===== config.mk =====
export PLATFORM = asap7
export DESIGN_NAME = spi_slave_clk_gen
export DESIGN_NICKNAME = d
export VERILOG_FILES = /design/src/rtl/spi_pkg.sv /design/src/rtl/spi_sync_edge.sv /design/src/rtl/spi_slave_clk_gen.sv
export SDC_FILE = /design/constraint.sdc
export NUM_CORES = 1
export LEC_CHECK = 0
export BUFFER_PORTS_ARGS = -buffer_cell BUFx2_ASAP7_75t_R
export CAP_MARGIN = 20
export CELL_PAD_IN_SITES_DETAIL_PLACEMENT = 0
export CELL_PAD_IN_SITES_GLOBAL_PLACEMENT = 1
export CORE_ASPECT_RATIO = 1.5
export CORE_MARGIN = 3
export CORE_UTILIZATION = 45
export CORNER = BC
export DETAILED_ROUTE_END_ITERATION = 10
export GPL_TIMING_DRIVEN = 0
export PLACE_DENSITY_LB_ADDON = 0.1
export SLEW_MARGIN = 0
export SYNTH_ARGS = -nofsm -noshare
export SYNTH_HDL_FRONTEND = slang
export SYNTH_SLANG_ARGS = --single-unit
export TNS_END_PERCENT = 10

===== constraint.sdc =====
# times in ps, capacitances in fF
create_clock -name clk -period 400 [get_ports clk]
set_input_delay 20 -clock clk [delete_from_list [all_inputs] [get_ports clk]]
set_output_delay 20 -clock clk [all_outputs]
set_load 1 [all_outputs]

===== src/rtl/spi_pkg.sv =====
// Shared types and defaults for the SPI slave timing path.
// Mode packing and edge-role helpers keep the CPOL/CPHA decode in one place.
package spi_pkg;

  localparam int DEF_BITS        = 8;
  localparam int DEF_SYNC_STAGES = 2;

  typedef enum logic [1:0] {
    IDLE   = 2'd0,
    ACTIVE = 2'd1,
    DONE   = 2'd2
  } state_e;

  typedef struct packed {
    logic cpol;
    logic cpha;
  } mode_t;

  // Leading edge leaves the idle level, trailing edge returns to it.
  function automatic logic lead_edge(input mode_t m, input logic rise, input logic fall);
    return m.cpol ? fall : rise;
  endfunction

  function automatic logic trail_edge(input mode_t m, input logic rise, input logic fall);
    return m.cpol ? rise : fall;
  endfunction

endpackage


===== src/rtl/spi_sync_edge.sv =====
// Multi-flop synchroniser for one asynchronous pin plus a history flop for edge detection.
// Reset level is RESET_VAL, optionally inverted at run time by rst_flip (used for SCK vs CPOL).
module spi_sync_edge #(
  parameter int   STAGES    = 2,
  parameter logic RESET_VAL = 1'b1
) (
  input  logic clk,
  input  logic rst_n,
  input  logic rst_flip,
  input  logic pin,
  output logic sync_level,
  output logic rise,
  output logic fall
);

  logic [STAGES-1:0] sync_q;
  logic [STAGES-1:0] sync_d;
  logic              hist_q;
  logic              hist_d;
  logic              rst_level;

  assign rst_level = RESET_VAL ^ rst_flip;

  for (genvar gi = 0; gi < STAGES; gi++) begin : g_stage
    if (gi == 0) begin : g_first
      assign sync_d[gi] = pin;
    end else begin : g_next
      assign sync_d[gi] = sync_q[gi-1];
    end
  end

  assign hist_d = sync_q[STAGES-1];

  always_ff @(posedge clk) begin
    if (!rst_n) begin
      sync_q <= {STAGES{rst_level}};
      hist_q <= rst_level;
    end else begin
      sync_q <= sync_d;
      hist_q <= hist_d;
    end
  end

  assign sync_level = sync_q[STAGES-1];
  assign rise       = sync_level & ~hist_q;
  assign fall       = ~sync_level & hist_q;

endmodule


===== src/rtl/spi_slave_clk_gen.sv =====
// Slave-side SPI timing generator: synchronises SCK/SS_n, decodes CPOL/CPHA into
// registered shift/sample strobes, counts bits and flags byte completion and aborts.
module spi_slave_clk_gen
  import spi_pkg::*;
#(
  parameter int SYNC_STAGES = DEF_SYNC_STAGES,
  parameter int BITS        = DEF_BITS,
  localparam int CW         = $clog2(BITS + 1)
) (
  input  logic          clk,
  input  logic          rst_n,
  input  logic          SPE,
  input  logic          MSTR,
  input  logic          CPOL,
  input  logic          CPHA,
  input  logic          SCK,
  input  logic          SS_n,
  output logic          S_Shift_clk,
  output logic          S_Sample_clk,
  output logic          S_BaudRate,
  output logic [CW-1:0] bit_cnt,
  output logic          byte_done,
  output logic          frame_abort
);

  localparam logic [CW-1:0] CNT_LAST = CW'(BITS - 1);
  localparam logic [CW-1:0] CNT_FULL = CW'(BITS);
  localparam logic [CW-1:0] CNT_ONE  = CW'(1);

  mode_t  mode;
  logic   enabled;
  logic   unused_sck_level;
  logic   sck_rise, sck_fall;
  logic   ss_level, ss_rise, ss_fall;
  logic   lead, trail;
  logic   sample_edge, shift_edge;

  state_e        state_q, state_d;
  logic [CW-1:0] bit_cnt_q, bit_cnt_d;
  logic          shift_q, shift_d;
  logic          sample_q, sample_d;
  logic          baud_q, baud_d;
  logic          done_q, done_d;
  logic          abort_q, abort_d;

  assign mode    = '{cpol: CPOL, cpha: CPHA};
  assign enabled = SPE & ~MSTR;

  spi_sync_edge #(
    .STAGES    (SYNC_STAGES),
    .RESET_VAL (1'b0)
  ) u_sck_sync (
    .clk        (clk),
    .rst_n      (rst_n),
    .rst_flip   (CPOL),
    .pin        (SCK),
    .sync_level (unused_sck_level),
    .rise       (sck_rise),
    .fall       (sck_fall)
  );

  spi_sync_edge #(
    .STAGES    (SYNC_STAGES),
    .RESET_VAL (1'b1)
  ) u_ss_sync (
    .clk        (clk),
    .rst_n      (rst_n),
    .rst_flip   (1'b0),
    .pin        (SS_n),
    .sync_level (ss_level),
    .rise       (ss_rise),
    .fall       (ss_fall)
  );

  // SCK activity only matters while the slave is selected.
  assign lead        = lead_edge(mode, sck_rise, sck_fall) & ~ss_level;
  assign trail       = trail_edge(mode, sck_rise, sck_fall) & ~ss_level;
  assign sample_edge = mode.cpha ? trail : lead;
  assign shift_edge  = mode.cpha ? lead : trail;

  always_comb begin
    state_d   = state_q;
    bit_cnt_d = bit_cnt_q;
    shift_d   = 1'b0;
    sample_d  = 1'b0;
    done_d    = 1'b0;
    abort_d   = 1'b0;

    if (!enabled) begin
      state_d   = IDLE;
      bit_cnt_d = '0;
    end else begin
      case (state_q)
        IDLE: begin
          bit_cnt_d = '0;
          if (ss_fall) begin
            state_d = ACTIVE;
            shift_d = ~mode.cpha;
          end
        end
        ACTIVE: begin
          // ss_rise wins over any SCK edge seen in the same cycle.
          if (ss_rise) begin
            state_d   = IDLE;
            bit_cnt_d = '0;
            abort_d   = (bit_cnt_q != '0) && (bit_cnt_q < CNT_FULL);
          end else if (sample_edge) begin
            sample_d  = 1'b1;
            bit_cnt_d = bit_cnt_q + CNT_ONE;
            if (bit_cnt_q == CNT_LAST) begin
              done_d  = 1'b1;
              state_d = DONE;
            end
          end else if (shift_edge) begin
            shift_d = 1'b1;
          end
        end
        DONE: begin
          bit_cnt_d = '0;
          if (ss_rise) begin
            state_d = IDLE;
          end else if (sample_edge) begin
            state_d   = ACTIVE;
            sample_d  = 1'b1;
            bit_cnt_d = CNT_ONE;
          end else if (shift_edge) begin
            shift_d = 1'b1;
          end
        end
        default: begin
          state_d   = IDLE;
          bit_cnt_d = '0;
        end
      endcase
    end

    baud_d = (state_d != IDLE);
  end

  always_ff @(posedge clk) begin
    if (!rst_n) begin
      state_q   <= IDLE;
      bit_cnt_q <= '0;
      shift_q   <= 1'b0;
      sample_q  <= 1'b0;
      baud_q    <= 1'b0;
      done_q    <= 1'b0;
      abort_q   <= 1'b0;
    end else begin
      state_q   <= state_d;
      bit_cnt_q <= bit_cnt_d;
      shift_q   <= shift_d;
      sample_q  <= sample_d;
      baud_q    <= baud_d;
      done_q    <= done_d;
      abort_q   <= abort_d;
    end
  end

  assign S_Shift_clk  = shift_q;
  assign S_Sample_clk = sample_q;
  assign S_BaudRate   = baud_q;
  assign bit_cnt      = bit_cnt_q;
  assign byte_done    = done_q;
  assign frame_abort  = abort_q;

endmodule


==> Word-level counts from Yosys, hierarchy flattened <==
Index checks and enable logic that the tools add are counted.
{ "op_classes": {"addsub": 1, "n_lt_le_gt_ge": 1, "n_eq_ne": 4, "n_mux": 26, "n_bitwise": 18, "n_reduce_logical": 9} }
{ "op_table": {"columns": ["op", "n"], "rows": [
  ["2-to-1 mux 2 bit", 8],
  ["2-to-1 mux 1 bit", 13],
  ["inverter 1 bit", 11],
  ["2-to-1 mux 4 bit", 2],
  ["case mux 4 bit (2 select lines)", 1],
  ["AND 1 bit", 7],
  ["case mux 2 bit (3 select lines)", 1],
  ["OR reduction 5 bit", 1],
  ["adder 4 x 1 -> 4 bit (second input constant)", 1],
  ["== test 4 x 3 -> 1 bit (second input constant)", 1],
  ["less-than comparator 4 bit (second input constant)", 1],
  ["AND reduction 4 bit", 1],
  ["nonzero test 4 bit", 1],
  ["OR reduction 4 bit", 1],
  ["!= test 3 bit (second input constant)", 1],
  ["== test 2 x 1 -> 1 bit (second input constant)", 1],
  ["== test 2 bit (second input constant)", 1],
  ["zero test 2 bit", 1],
  ["case mux 1 bit (2 select lines)", 1],
  ["AND reduction 2 bit", 1],
  ["nonzero test 2 bit", 1],
  ["OR reduction 2 bit", 1],
  ["logical AND 1 bit", 1]
]} }
{ "word_totals": {"register_bits": 17, "input_bits": 8, "out_inout_bits": 9} }

==> Logic depth before layout (Yosys ltp) <==
Gate-level depths: netlist of the first run.
{ "logic_depth": {"ltp_word": 10, "mapped_depth": 5, "ltp_nobuf": 5} }

==> Modules after synthesis <==
From an unflattened synthesis of the first run, not the netlist that was laid out.
{ "hier_totals": {"cells_unflattened": 91, "hier_area_um2": 11.445} }
{ "by_module_without_submodules": {"columns": ["mod", "n_inst", "cells_per_inst", "area_per_inst_um2", "seq_area_each_um2"], "rows": [
  ["spi_slave_clk_gen", 1, 66, 8.063, 3.208],
  ["spi_sync_edge (u_ss_sync)", 1, 13, 1.720, 0.875],
  ["spi_sync_edge (u_sck_sync)", 1, 12, 1.662, 0.875]
]} }

==> Worst setup path before layout of the first run <==
No wires, ideal clock.
{ "synth_path": {"kind": "register to register", "startpoint": "reg u_ss_sync.sync_q[1]", "endpoint": "reg bit_cnt_q[3] (netlist: bit_cnt[3])", "setup_ps": 14.9, "arrival_ps": 160.0, "required_time_ps": 385.1, "slack_ps": 225.1, "path_stages_with_launch": 6, "synth_period_minus_slack_ps": 174.9, "path_cell_list": "DFFHQNx1 INVx1 NAND2x1 AND4x2 AND4x2 OR2x6"} }
{ "synth_via": {"elab_chain_cells": 4} }
{ "synth_lines": {"columns": ["item", "line", "rtl"], "rows": [
  ["start, declared", "spi_sync_edge.sv:16", "logic [STAGES-1:0] sync_q;"],
  ["start signal, assigned", "spi_sync_edge.sv:36", "sync_q <= {STAGES{rst_level}};"],
  ["start signal, assigned", "spi_sync_edge.sv:39", "sync_q <= sync_d;"],
  ["inverter 1 bit", "spi_slave_clk_gen.sv:76, spi_slave_clk_gen.sv:77", null],
  ["AND 1 bit, on equally long branches", "spi_slave_clk_gen.sv:76, spi_slave_clk_gen.sv:77", null],
  ["2-to-1 mux 1 bit", "spi_slave_clk_gen.sv:78", "assign sample_edge = mode.cpha ? trail : lead;"],
  ["!= test 3 bit (no source line)", null, null],
  ["end signal, assigned", "spi_slave_clk_gen.sv:151", "bit_cnt_q <= bit_cnt_d;"],
  ["end, declared", "spi_slave_clk_gen.sv:39", "logic [CW-1:0] bit_cnt_q, bit_cnt_d;"]
]} }
Several ways; a longest one is shown, not always the timed one.
A chain may end at the register's enable or synchronous reset.

==> Final worst setup path of the first run <==
Ends and elaborated chain as after synthesis.

==> results.py, run 1 <==
metrics = {
    "final_layout": {
        "layout_common_cells": "INVx1 (21), BUFx2 (21), DFFHQNx1 (17)",
        "nFillCells": 147,
        "drive_gt1_frac": 0.4206,
        "diodes": 0,
        "syn_to_final_growth_pct": 27.04,
        "finalNetCount": 116,
    },
    "clocking": {
        "cts.htree.levels": 1,
        "tritoncts": "built",
        "clk_path_buf_depth": 2,
        "cts_hold_buffers": 3,
        "numCtsBuffers": 3,
        "root_buffer": "BUFx2",
        "postCtsSetupBuffers": 0,
        "clk_latency_ps": 33,
        "cts_resized": 0,
        "cts.sinks": 17,
        "cts.clk_slew.worst_paths_ps": 21,
    },
    "logic_synthesis": {
        "synth_area_um2": 11.05,
        "syn-num-nets": 93,
        "ys_async_sr_fraction": 0,
        "ys_warn_count": 1,
        "synth-seq-cells": 17,
        "ys_seq_area_frac": 0.4485,
        "syn_inst": 85,
        "synthFlopType": "DFFHQNx1",
        "yosys.cell_types.count": 23,
        "syn_area_per_cell_um2": 0.1300,
    },
    "routing": {
        "drtIter0Drc": 14,
        "postRouteAntennaNets": 0,
        "via_per_inst": 4.886,
        "wl_um": 200,
        "drc": 0,
        "vias": 728,
        "post_drt_wl_per_cell_um": 1.342,
        "first_pass_iters": 2,
    },
    "floorplan": {
        "fp-row-count": 21,
        "die_w_um": 10.05,
        "dieHeight_um": 12.07,
        "dieArea_um2": 121.2,
        "boundaryPins": 17,
        "coreArea_um2": 22.66,
        "initial_utilization": 0.4878,
    },
    "sta": {
        "fin_setup_tns_ps": 0,
        "skew_ps": 2.872,
        "finalCritPeriodShare": 0.4519,
        "rsz0062_at_grt": "no",
        "fmax_mhz": 5532,
        "hold_viol_final": 0,
        "slew_violations": 0,
        "min_period_ps": 180.8,
        "maxSlewHeadroom": 0.8693,
        "setup_violations": 0,
        "worst_slack_ps": 219.2,
        "tightest_slew_ps": 41.82,
    },
    "power_and_ir_drop": {
        "power_density_mw_per_mm2": 8925,
        "p_leak_nw": 8.554,
        "ir_worst_vdd_mv": 2.633,
    },
    "outcome": {
        "status": "complete, no violations",
    },
    "global_route": {
        "grt.overflow.total": 0,
        "grt_pass1_vias": 781,
        "grt_use_total": 0.02143,
        "grt_max_degree": 11,
        "grt_pass1_wl_um": 334,
    },
    "placed_design": {
        "numPortBuffers": 15,
        "pre_cts_slack_ps": 215.6,
        "place_congestion": 0.4560,
        "dp_hpwl_um": 166.5,
    },
    "hold_path": {
        "min_path_cells": 3,
        "hp-class": "primary input to flip-flop",
    },
    "setup_path": {
        "worstPathArrival_ps": 208,
        "crit_path_end_kind": "flip-flop",
        "critPathMaxFanout": 7,
        "cp-start-kind": "flip-flop",
        "cp.required_ps": 427,
        "reg2reg_depth": 5,
        "critPathKind": "flip-flop to flip-flop",
    },
    "flow_run": {
        "drv_cap": 0,
    },
}
-- per-layer routing --
| metal | up-vias | routed length, um | global-route usage |
|---|---|---|---|
| M1 | 323 | - | - |
| M2 | 371 | 66 | 0.03653 |
| M3 | 20 | 92 | 0.03979 |
| M4 | 14 | 20 | 0.01447 |
| M5 | 0 | 20 | 0.01532 |
| M6 | 0 | 0 | 0 |
| M7 | - | 0 | 0 |
-- power by group --
part	internal (mW)	switching (mW)	total (mW)
registers	0.0650	0.00146	0.0665
clock network	0.0270	0.0212	0.0482
logic	0.00600	0.00466	0.0107
total	0.0980	0.0273	0.125
-- synth_stat cells (3+ instances only) --
| master | number | area [um^2] |
|---|---|---|
| INVx1 | 21 | 0.9185 |
| AND3x1 | 4 | 0.3499 |
| AND4x2 | 6 | 0.6998 |
| DFFHQNx1 | 17 | 4.957 |
| AO21x1 | 5 | 0.4374 |
| OR3x1 | 3 | 0.2624 |
| NAND2x1 | 5 | 0.4374 |
| OA211x2 | 4 | 0.4666 |
-- critical path, cell delays in order (launching register included) --
cell	delay, ps
DFFHQNx1	55
INVx1	17
NAND2x1	19
AND4x2	35
AND4x2	31
OR2x6	17
-- registers in the layout, summed over array words and instances (netlist names) --
register,cells
u_sck_sync.sync_q,2
bit_cnt,4
u_ss_sync.sync_q,2
S_Sample_clk,1
state_q,2
byte_done,1
u_sck_sync.hist_q,1
S_BaudRate,1
u_ss_sync.hist_q,1
S_Shift_clk,1
frame_abort,1
-- final timing paths --
kind                                                     start                             end  slack [ps]
worst max-delay path            u_ss_sync.sync_q[1]$_SDFF_PN1_         bit_cnt[3]$_SDFFE_PN0P_         219
worst max register to register  u_ss_sync.sync_q[1]$_SDFF_PN1_         bit_cnt[3]$_SDFFE_PN0P_         219
worst min register to register  u_ss_sync.sync_q[0]$_SDFF_PN1_  u_ss_sync.sync_q[1]$_SDFF_PN1_          31
worst min-delay path                                     rst_n  u_ss_sync.sync_q[1]$_SDFF_PN1_           4
-- per-stage QoR --
stage	instance area, um^2	util	power (mW)	hold slack [ps]	instances
detailed placement	13.37	0.5901	0.07905	28.11	142
finish	14.04	0.6197	0.1253	3.513	149
global placement	13.37	0.5901	0.07894	27.76	142
global route	14.04	0.6197	0.1285	2.881	149
floorplan	11.05	-	0.07673	22.96	85
CTS	14.04	0.6197	0.1257	2.861	149
-- cell families after synthesis --
family	after synthesis	synth area share
xor+xnor	3	0.04485
flops	17	0.4485
compound gates	14	0.1346
buf+inv	22	0.09631
simple gates	29	0.2757
-- cell type report --
cell class / instances / area [um^2] / share of cell area
timing repair buffer: 18 / 1.312 / 0.09346
multi-input combinational: 46 / 5.030 / 0.3583
tap: 42 / 1.225 / 0.08723
clock buffer: 4 / 0.4520 / 0.03219
sequential: 17 / 4.957 / 0.3531
inverter: 21 / 0.9185 / 0.06542
buffer: 1 / 0.1458 / 0.01038
Note: power is estimated with default switching activity, not from simulation.
==> inputs of run 2 (changes only) <==
--- a/config.mk
+++ b/config.mk
@@ -11,7 +11,7 @@
 export CELL_PAD_IN_SITES_GLOBAL_PLACEMENT = 1
 export CORE_ASPECT_RATIO = 1.5
 export CORE_MARGIN = 3
-export CORE_UTILIZATION = 45
+export CORE_UTILIZATION = 37
 export CORNER = BC
 export DETAILED_ROUTE_END_ITERATION = 10
 export GPL_TIMING_DRIVEN = 0
==> constraint.sdc (replaced) <==
# times in ps, capacitances in fF
create_clock -name clk -period 155 [get_ports clk]
set_input_delay 7.75 -clock clk [delete_from_list [all_inputs] [get_ports clk]]
set_output_delay 7.75 -clock clk [all_outputs]
set_load 1 [all_outputs]
==> results.py, run 2 (synthesis results as in run 1) <==
metrics = {
    "clocking": {
        "root_buffer": "BUFx2",
        "cts.sinks": 17,
        "clk_latency_ps": 33,
        "tritoncts": "built",
        "cts.clk_slew.worst_paths_ps": 22,
        "numCtsBuffers": 3,
        "clk_path_buf_depth": 2,
        "cts.htree.levels": 1,
    },
    "routing": {
        "dr_wl_m3_um": 128,
        "via_per_inst": 4.680,
        "m4_length_um": 27,
        "postRouteAntennaNets": 0,
        "wl_um": 231,
        "post_drt_wl_per_cell_um": 1.367,
        "wl_m2_um": 71,
        "drtIter0Drc": 7,
        "drc": 0,
        "first_pass_iters": 2,
        "vias": 791,
    },
    "final_layout": {
        "final_cell_area_um2": 15.50,
        "drive_gt1_frac": 0.5285,
        "finalNetCount": 132,
        "layout_common_cells": "BUFx2 (26), INVx1 (20), DFFHQNx1 (15)",
        "syn_to_final_growth_pct": 40.23,
        "diodes": 0,
        "nFillCells": 154,
        "layoutNonFillerInstCount": 169,
        "largest_register_ffs": 4,
        "layout_commonest_cell": "BUFx2",
        "fin_util": 0.5636,
    },
    "placed_design": {
        "dp_cells": 146,
        "place_area_um2": 13.57,
        "numPortBuffers": 15,
        "pre_cts_slack_ps": -16.92,
        "place_congestion": 0.4721,
        "dp_hpwl_um": 177,
    },
    "setup_path": {
        "cpPeakStageDelay_ps": 45,
        "cp.required_ps": 182,
        "critical_path.endpoint": "bit_cnt[3]$_SDFFE_PN0P_",
        "crit_slowest_cell": "DFFHQNx2",
        "crit_start": "u_ss_sync.sync_q[1]$_SDFF_PN1_",
        "crit_path_end_kind": "flip-flop",
        "reg2reg_to": "bit_cnt[3]$_SDFFE_PN0P_",
        "critPathMaxFanout": 5,
        "critPathBufInv": 1,
        "cp_common_cell": "AND4x2",
        "critPathKind": "flip-flop to flip-flop",
        "worstPathArrival_ps": 179,
        "critPathTopFamily": "simple AND/OR/NAND/NOR gates",
        "cp_num_cells": 5,
        "r2r_slack_ps": 3,
        "reg2reg_depth": 5,
        "cp-start-kind": "flip-flop",
        "crit_chain": "INVx2 -> NAND2x2 -> AND4x2 -> AND4x2 -> OR2x6",
        "reg2reg_from": "u_ss_sync.sync_q[1]$_SDFF_PN1_",
    },
    "power_and_ir_drop": {
        "seq_power_share": 0.578,
        "power_density_mw_per_mm2": 19060,
        "combPwrFrac": 0.128,
        "p_leak_nw": 10.11,
        "p_int_uw": 224.7,
        "clkPwrFrac": 0.294,
        "ir_worst_vdd_mv": 8.326,
        "swShare": 0.2393,
        "report.power.total_uw": 295.4,
        "power_switching_uw": 70.67,
    },
    "floorplan": {
        "coreArea_um2": 27.50,
        "fp-row-count": 23,
        "die_w_um": 10.46,
        "dieHeight_um": 12.69,
        "initial_utilization": 0.4019,
        "dieArea_um2": 132.8,
        "boundaryPins": 17,
    },
    "global_route": {
        "grt_pass1_wl_um": 356,
        "grt_use_total": 0.02136,
        "grt_pass1_vias": 798,
        "grt_max_degree": 10,
        "grt.overflow.total": 0,
    },
    "flow_run": {
        "drv_cap": 0,
    },
    "sta": {
        "maxSlewHeadroom": 0.8712,
        "skew_ps": 2.341,
        "fmax_mhz": 6567,
        "hold_viol_final": 0,
        "rsz0062_at_grt": "yes",
        "tightest_slew_ps": 41.21,
        "min_period_ps": 152.3,
        "hold_ws_ps": 3.831,
        "worst_slack_ps": 2.723,
        "slew_violations": 0,
        "fin_setup_tns_ps": 0,
        "setup_violations": 0,
        "finalCritPeriodShare": 0.9824,
    },
    "hold_path": {
        "hp-class": "primary input to flip-flop",
    },
    "outcome": {
        "status": "complete, no violations",
    },
}
## run 2: cell count changes in the layout (fill, tap and decap cells not counted)
cell      delta
BUFx12       -1
INVx2        +1
NAND2x1      -1
BUFx2        +5
DFFHQNx2     +2
NAND2x2      +1
BUFx3       +11
INVx1        -1
BUFx6f       +1
DFFHQNx1     -2
## run 2: worst min-delay path by stage
| stage | startpoint | to | slack [ps] | depth (start not counted) |
|---|---|---|---|---|
| 3_5_place_dp | rst_n | u_ss_sync.hist_q$_SDFF_PN1_ | 16 | 2 |
| 3_3_place_gp | rst_n | u_ss_sync.hist_q$_SDFF_PN1_ | 16 | 2 |
| 4_1_cts | CPOL | u_sck_sync.sync_q[1]$_DFF_P_ | 3 | 3 |
| 2_1_floorplan | SCK | u_sck_sync.sync_q[0]$_DFF_P_ | 11 | 1 |
| 6_report | CPOL | u_sck_sync.sync_q[1]$_DFF_P_ | 4 | 3 |
| 5_1_grt | CPOL | u_sck_sync.sync_q[1]$_DFF_P_ | 3 | 3 |
## run 2: layout make-up
class                   count  area [um^2]  share of cell area
plain buffers               1       0.1458            0.009407
flip-flops and latches     17        4.986              0.3217
multi-input cells          46        5.088              0.3283
inverters                  21       0.9331             0.06021
repair buffers             34        2.712              0.1750
well taps                  46        1.341             0.08655
clock buffers               4       0.2916             0.01881
## run 2: timing repair
action,in CTS,in global routing
pin swaps,1,5
resized for setup,1,0
hold buffers,7,0
endpoints found under the setup margin,4,5
endpoints found under the hold margin,6,0
setup buffers,8,4
## run 2: worst register-to-register path: cells and delay by family, from the launching register on
family / cells / stage delay [ps]
buf+inv: 1 / 10
flops: 1 / 45
simple gates: 4 / 91
## run 2: layer usage
| metal | track usage | share of wire | up-vias |
|---|---|---|---|
| M1 | - | - | 355 |
| M2 | 0.03375 | 0.31 | 398 |
| M3 | 0.04501 | 0.55 | 26 |
| M4 | 0.01744 | 0.12 | 12 |
| M5 | 0.008021 | 0.017 | 0 |
| M6 | 0 | 0 | 0 |
| M7 | 0 | 0 | - |
## run 2: power groups by stage
stage          Sequential [mW]  Combinational, mW  Clock (mW)
3_5_place_dp             0.178             0.0263           0
4_1_cts                  0.171             0.0370      0.0890
5_1_grt                  0.171             0.0395      0.0945
6_report                 0.171             0.0378      0.0870
2_1_floorplan            0.178             0.0206           0
3_3_place_gp             0.178             0.0261           0
==> inputs of run 3 (changes only) <==
--- a/config.mk
+++ b/config.mk
@@ -15,7 +15,7 @@
 export CORNER = BC
 export DETAILED_ROUTE_END_ITERATION = 10
 export GPL_TIMING_DRIVEN = 0
-export PLACE_DENSITY_LB_ADDON = 0.1
+export PLACE_DENSITY = 0.8
 export SLEW_MARGIN = 0
 export SYNTH_ARGS = -nofsm -noshare
 export SYNTH_HDL_FRONTEND = slang
==> results.py, run 3 (synthesis results as in run 1) <==
metrics = {
    "sta": {
        "hold_ws_ps": 2.973,
        "worst_slack_ps": 1.948,
        "slew_violations": 0,
        "fmax_mhz": 6534,
        "hold_viol_final": 0,
        "tightest_slew_ps": 42.21,
        "setup_violations": 0,
        "maxSlewHeadroom": 0.8681,
        "min_period_ps": 153.1,
        "skew_ps": 2.731,
        "fin_setup_tns_ps": 0,
        "rsz0062_at_grt": "yes",
        "finalCritPeriodShare": 0.9874,
    },
    "routing": {
        "post_drt_wl_per_cell_um": 1.374,
        "first_pass_iters": 2,
        "wl_um": 224,
        "postRouteAntennaNets": 0,
        "via_per_inst": 4.871,
        "drtIter0Drc": 17,
        "drc": 0,
        "vias": 794,
    },
    "setup_path": {
        "crit_path_end_kind": "flip-flop",
        "critPathKind": "flip-flop to flip-flop",
        "reg2reg_from": "u_sck_sync.sync_q[1]$_DFF_P_",
        "cp-start-kind": "flip-flop",
        "critPathTopFamily": "simple AND/OR/NAND/NOR gates",
        "crit_chain": "AND3x1 -> OA21x2 -> AND4x2 -> OR2x6",
        "crit_slowest_cell": "DFFHQNx1",
        "cpPeakStageDelay_ps": 51,
        "critPathMaxFanout": 4,
        "r2r_slack_ps": 2,
        "reg2reg_depth": 4,
        "reg2reg_to": "bit_cnt[3]$_SDFFE_PN0P_",
        "critPathBufInv": 0,
        "cp.required_ps": 182,
        "worstPathArrival_ps": 180,
    },
    "hold_path": {
        "min_path_cells": 3,
        "min_from": "SPE",
        "hp-class": "primary input to flip-flop",
        "min_to": "S_BaudRate$_SDFF_PN0_",
    },
    "final_layout": {
        "final_cell_area_um2": 15.03,
        "drive_gt1_frac": 0.5043,
        "finalNetCount": 126,
        "seqCellArea_um2": 4.986,
        "largest_register_ffs": 4,
        "diodes": 0,
        "syn_to_final_growth_pct": 36.01,
        "layoutNonFillerInstCount": 163,
        "multi_input_area_um2": 5.088,
        "layout_common_cells": "BUFx2 (26), INVx1 (20), DFFHQNx1 (15)",
        "layout_commonest_cell": "BUFx2",
        "nFillCells": 162,
        "fin_util": 0.5467,
    },
    "global_route": {
        "grt.overflow.total": 0,
        "grt_pass1_vias": 800,
        "grt_max_degree": 10,
        "grt_pass1_wl_um": 364,
        "grt_use_total": 0.02171,
    },
    "clocking": {
        "clk_path_buf_depth": 2,
        "cts.sinks": 17,
        "cts.clk_slew.worst_paths_ps": 23,
        "root_buffer": "BUFx2",
        "clk_latency_ps": 33,
        "tritoncts": "built",
        "numCtsBuffers": 3,
        "cts.htree.levels": 1,
    },
    "power_and_ir_drop": {
        "clkPwrFrac": 0.298,
        "ir_worst_vdd_mv": 7.005,
        "swShare": 0.2418,
        "seq_power_share": 0.581,
        "report.power.total_uw": 294.3,
        "p_leak_nw": 9.442,
        "p_int_uw": 223.2,
        "power_switching_uw": 71.18,
        "combPwrFrac": 0.121,
        "power_density_mw_per_mm2": 19580,
    },
    "placed_design": {
        "dp_hpwl_um": 174,
        "dp_cells": 146,
        "place_congestion": 0.4579,
        "place_area_um2": 13.57,
        "pre_cts_slack_ps": -16.19,
        "numPortBuffers": 15,
    },
    "floorplan": {
        "fp-row-count": 23,
        "dieArea_um2": 132.8,
        "dieHeight_um": 12.69,
        "die_w_um": 10.46,
        "boundaryPins": 17,
        "initial_utilization": 0.4019,
        "coreArea_um2": 27.50,
    },
    "outcome": {
        "status": "complete, no violations",
    },
    "flow_run": {
        "drv_cap": 0,
    },
}
[run 3: timing repair]
item                       CTS  global route
hold endpoints to repair     6             0
hold buffers                 7             0
pin swaps                    0             4
setup endpoints to repair    3             6
setup buffers                4             2
gates resized for setup      1             0
[run 3: worst min-delay path: cells and delay by family]
kind	cells	cell delay [ps]
buf+inv	1	11
simple gates	2	31
[run 3: area by class of cell]
| cell class | count | share of cell area |
|---|---|---|
| Clock buffer | 4 | 0.01940 |
| Inverter | 21 | 0.06208 |
| Buffer | 1 | 0.009699 |
| Timing Repair Buffer | 28 | 0.1494 |
| Sequential cell | 17 | 0.3317 |
| Multi-Input combinational cell | 46 | 0.3385 |
| Tap cell | 46 | 0.08923 |
[run 3: how the worst max path moves through the flow]
| stage | start | to | slack, ps | cells past startpoint |
|---|---|---|---|---|
| 2_1_floorplan | u_ss_sync.sync_q[1]$_SDFF_PN1_ | bit_cnt[3]$_SDFFE_PN0P_ | -9 | 5 |
| 3_3_place_gp | u_ss_sync.sync_q[1]$_SDFF_PN1_ | bit_cnt[3]$_SDFFE_PN0P_ | -16 | 5 |
| 3_5_place_dp | u_ss_sync.sync_q[1]$_SDFF_PN1_ | bit_cnt[3]$_SDFFE_PN0P_ | -16 | 5 |
| 4_1_cts | u_ss_sync.sync_q[1]$_SDFF_PN1_ | bit_cnt[3]$_SDFFE_PN0P_ | 0.9 | 5 |
| 5_1_grt | u_sck_sync.hist_q$_DFF_P_ | bit_cnt[3]$_SDFFE_PN0P_ | -2 | 5 |
| 6_report | u_sck_sync.sync_q[1]$_DFF_P_ | bit_cnt[3]$_SDFFE_PN0P_ | 2 | 4 |
[run 3: power by group through the flow]
stage	Combinational [mW]	Sequential, mW	Clock [mW]
after detailed placement	0.0262	0.178	0
after floorplan	0.0206	0.178	0
final	0.0356	0.171	0.0876
after CTS	0.0341	0.171	0.0874
after global placement	0.0261	0.178	0
after global routing	0.0374	0.171	0.0922
[run 3: routing by layer]
layer / track usage / routed length [um] / vias to the layer above
M7: 0 / 0 / -
M6: 0 / 0 / 0
M5: 0.009804 / 9 / 0
M4: 0.01954 / 31 / 12
M3: 0.04167 / 107 / 35
M2: 0.03601 / 75 / 404
M1: - / - / 343
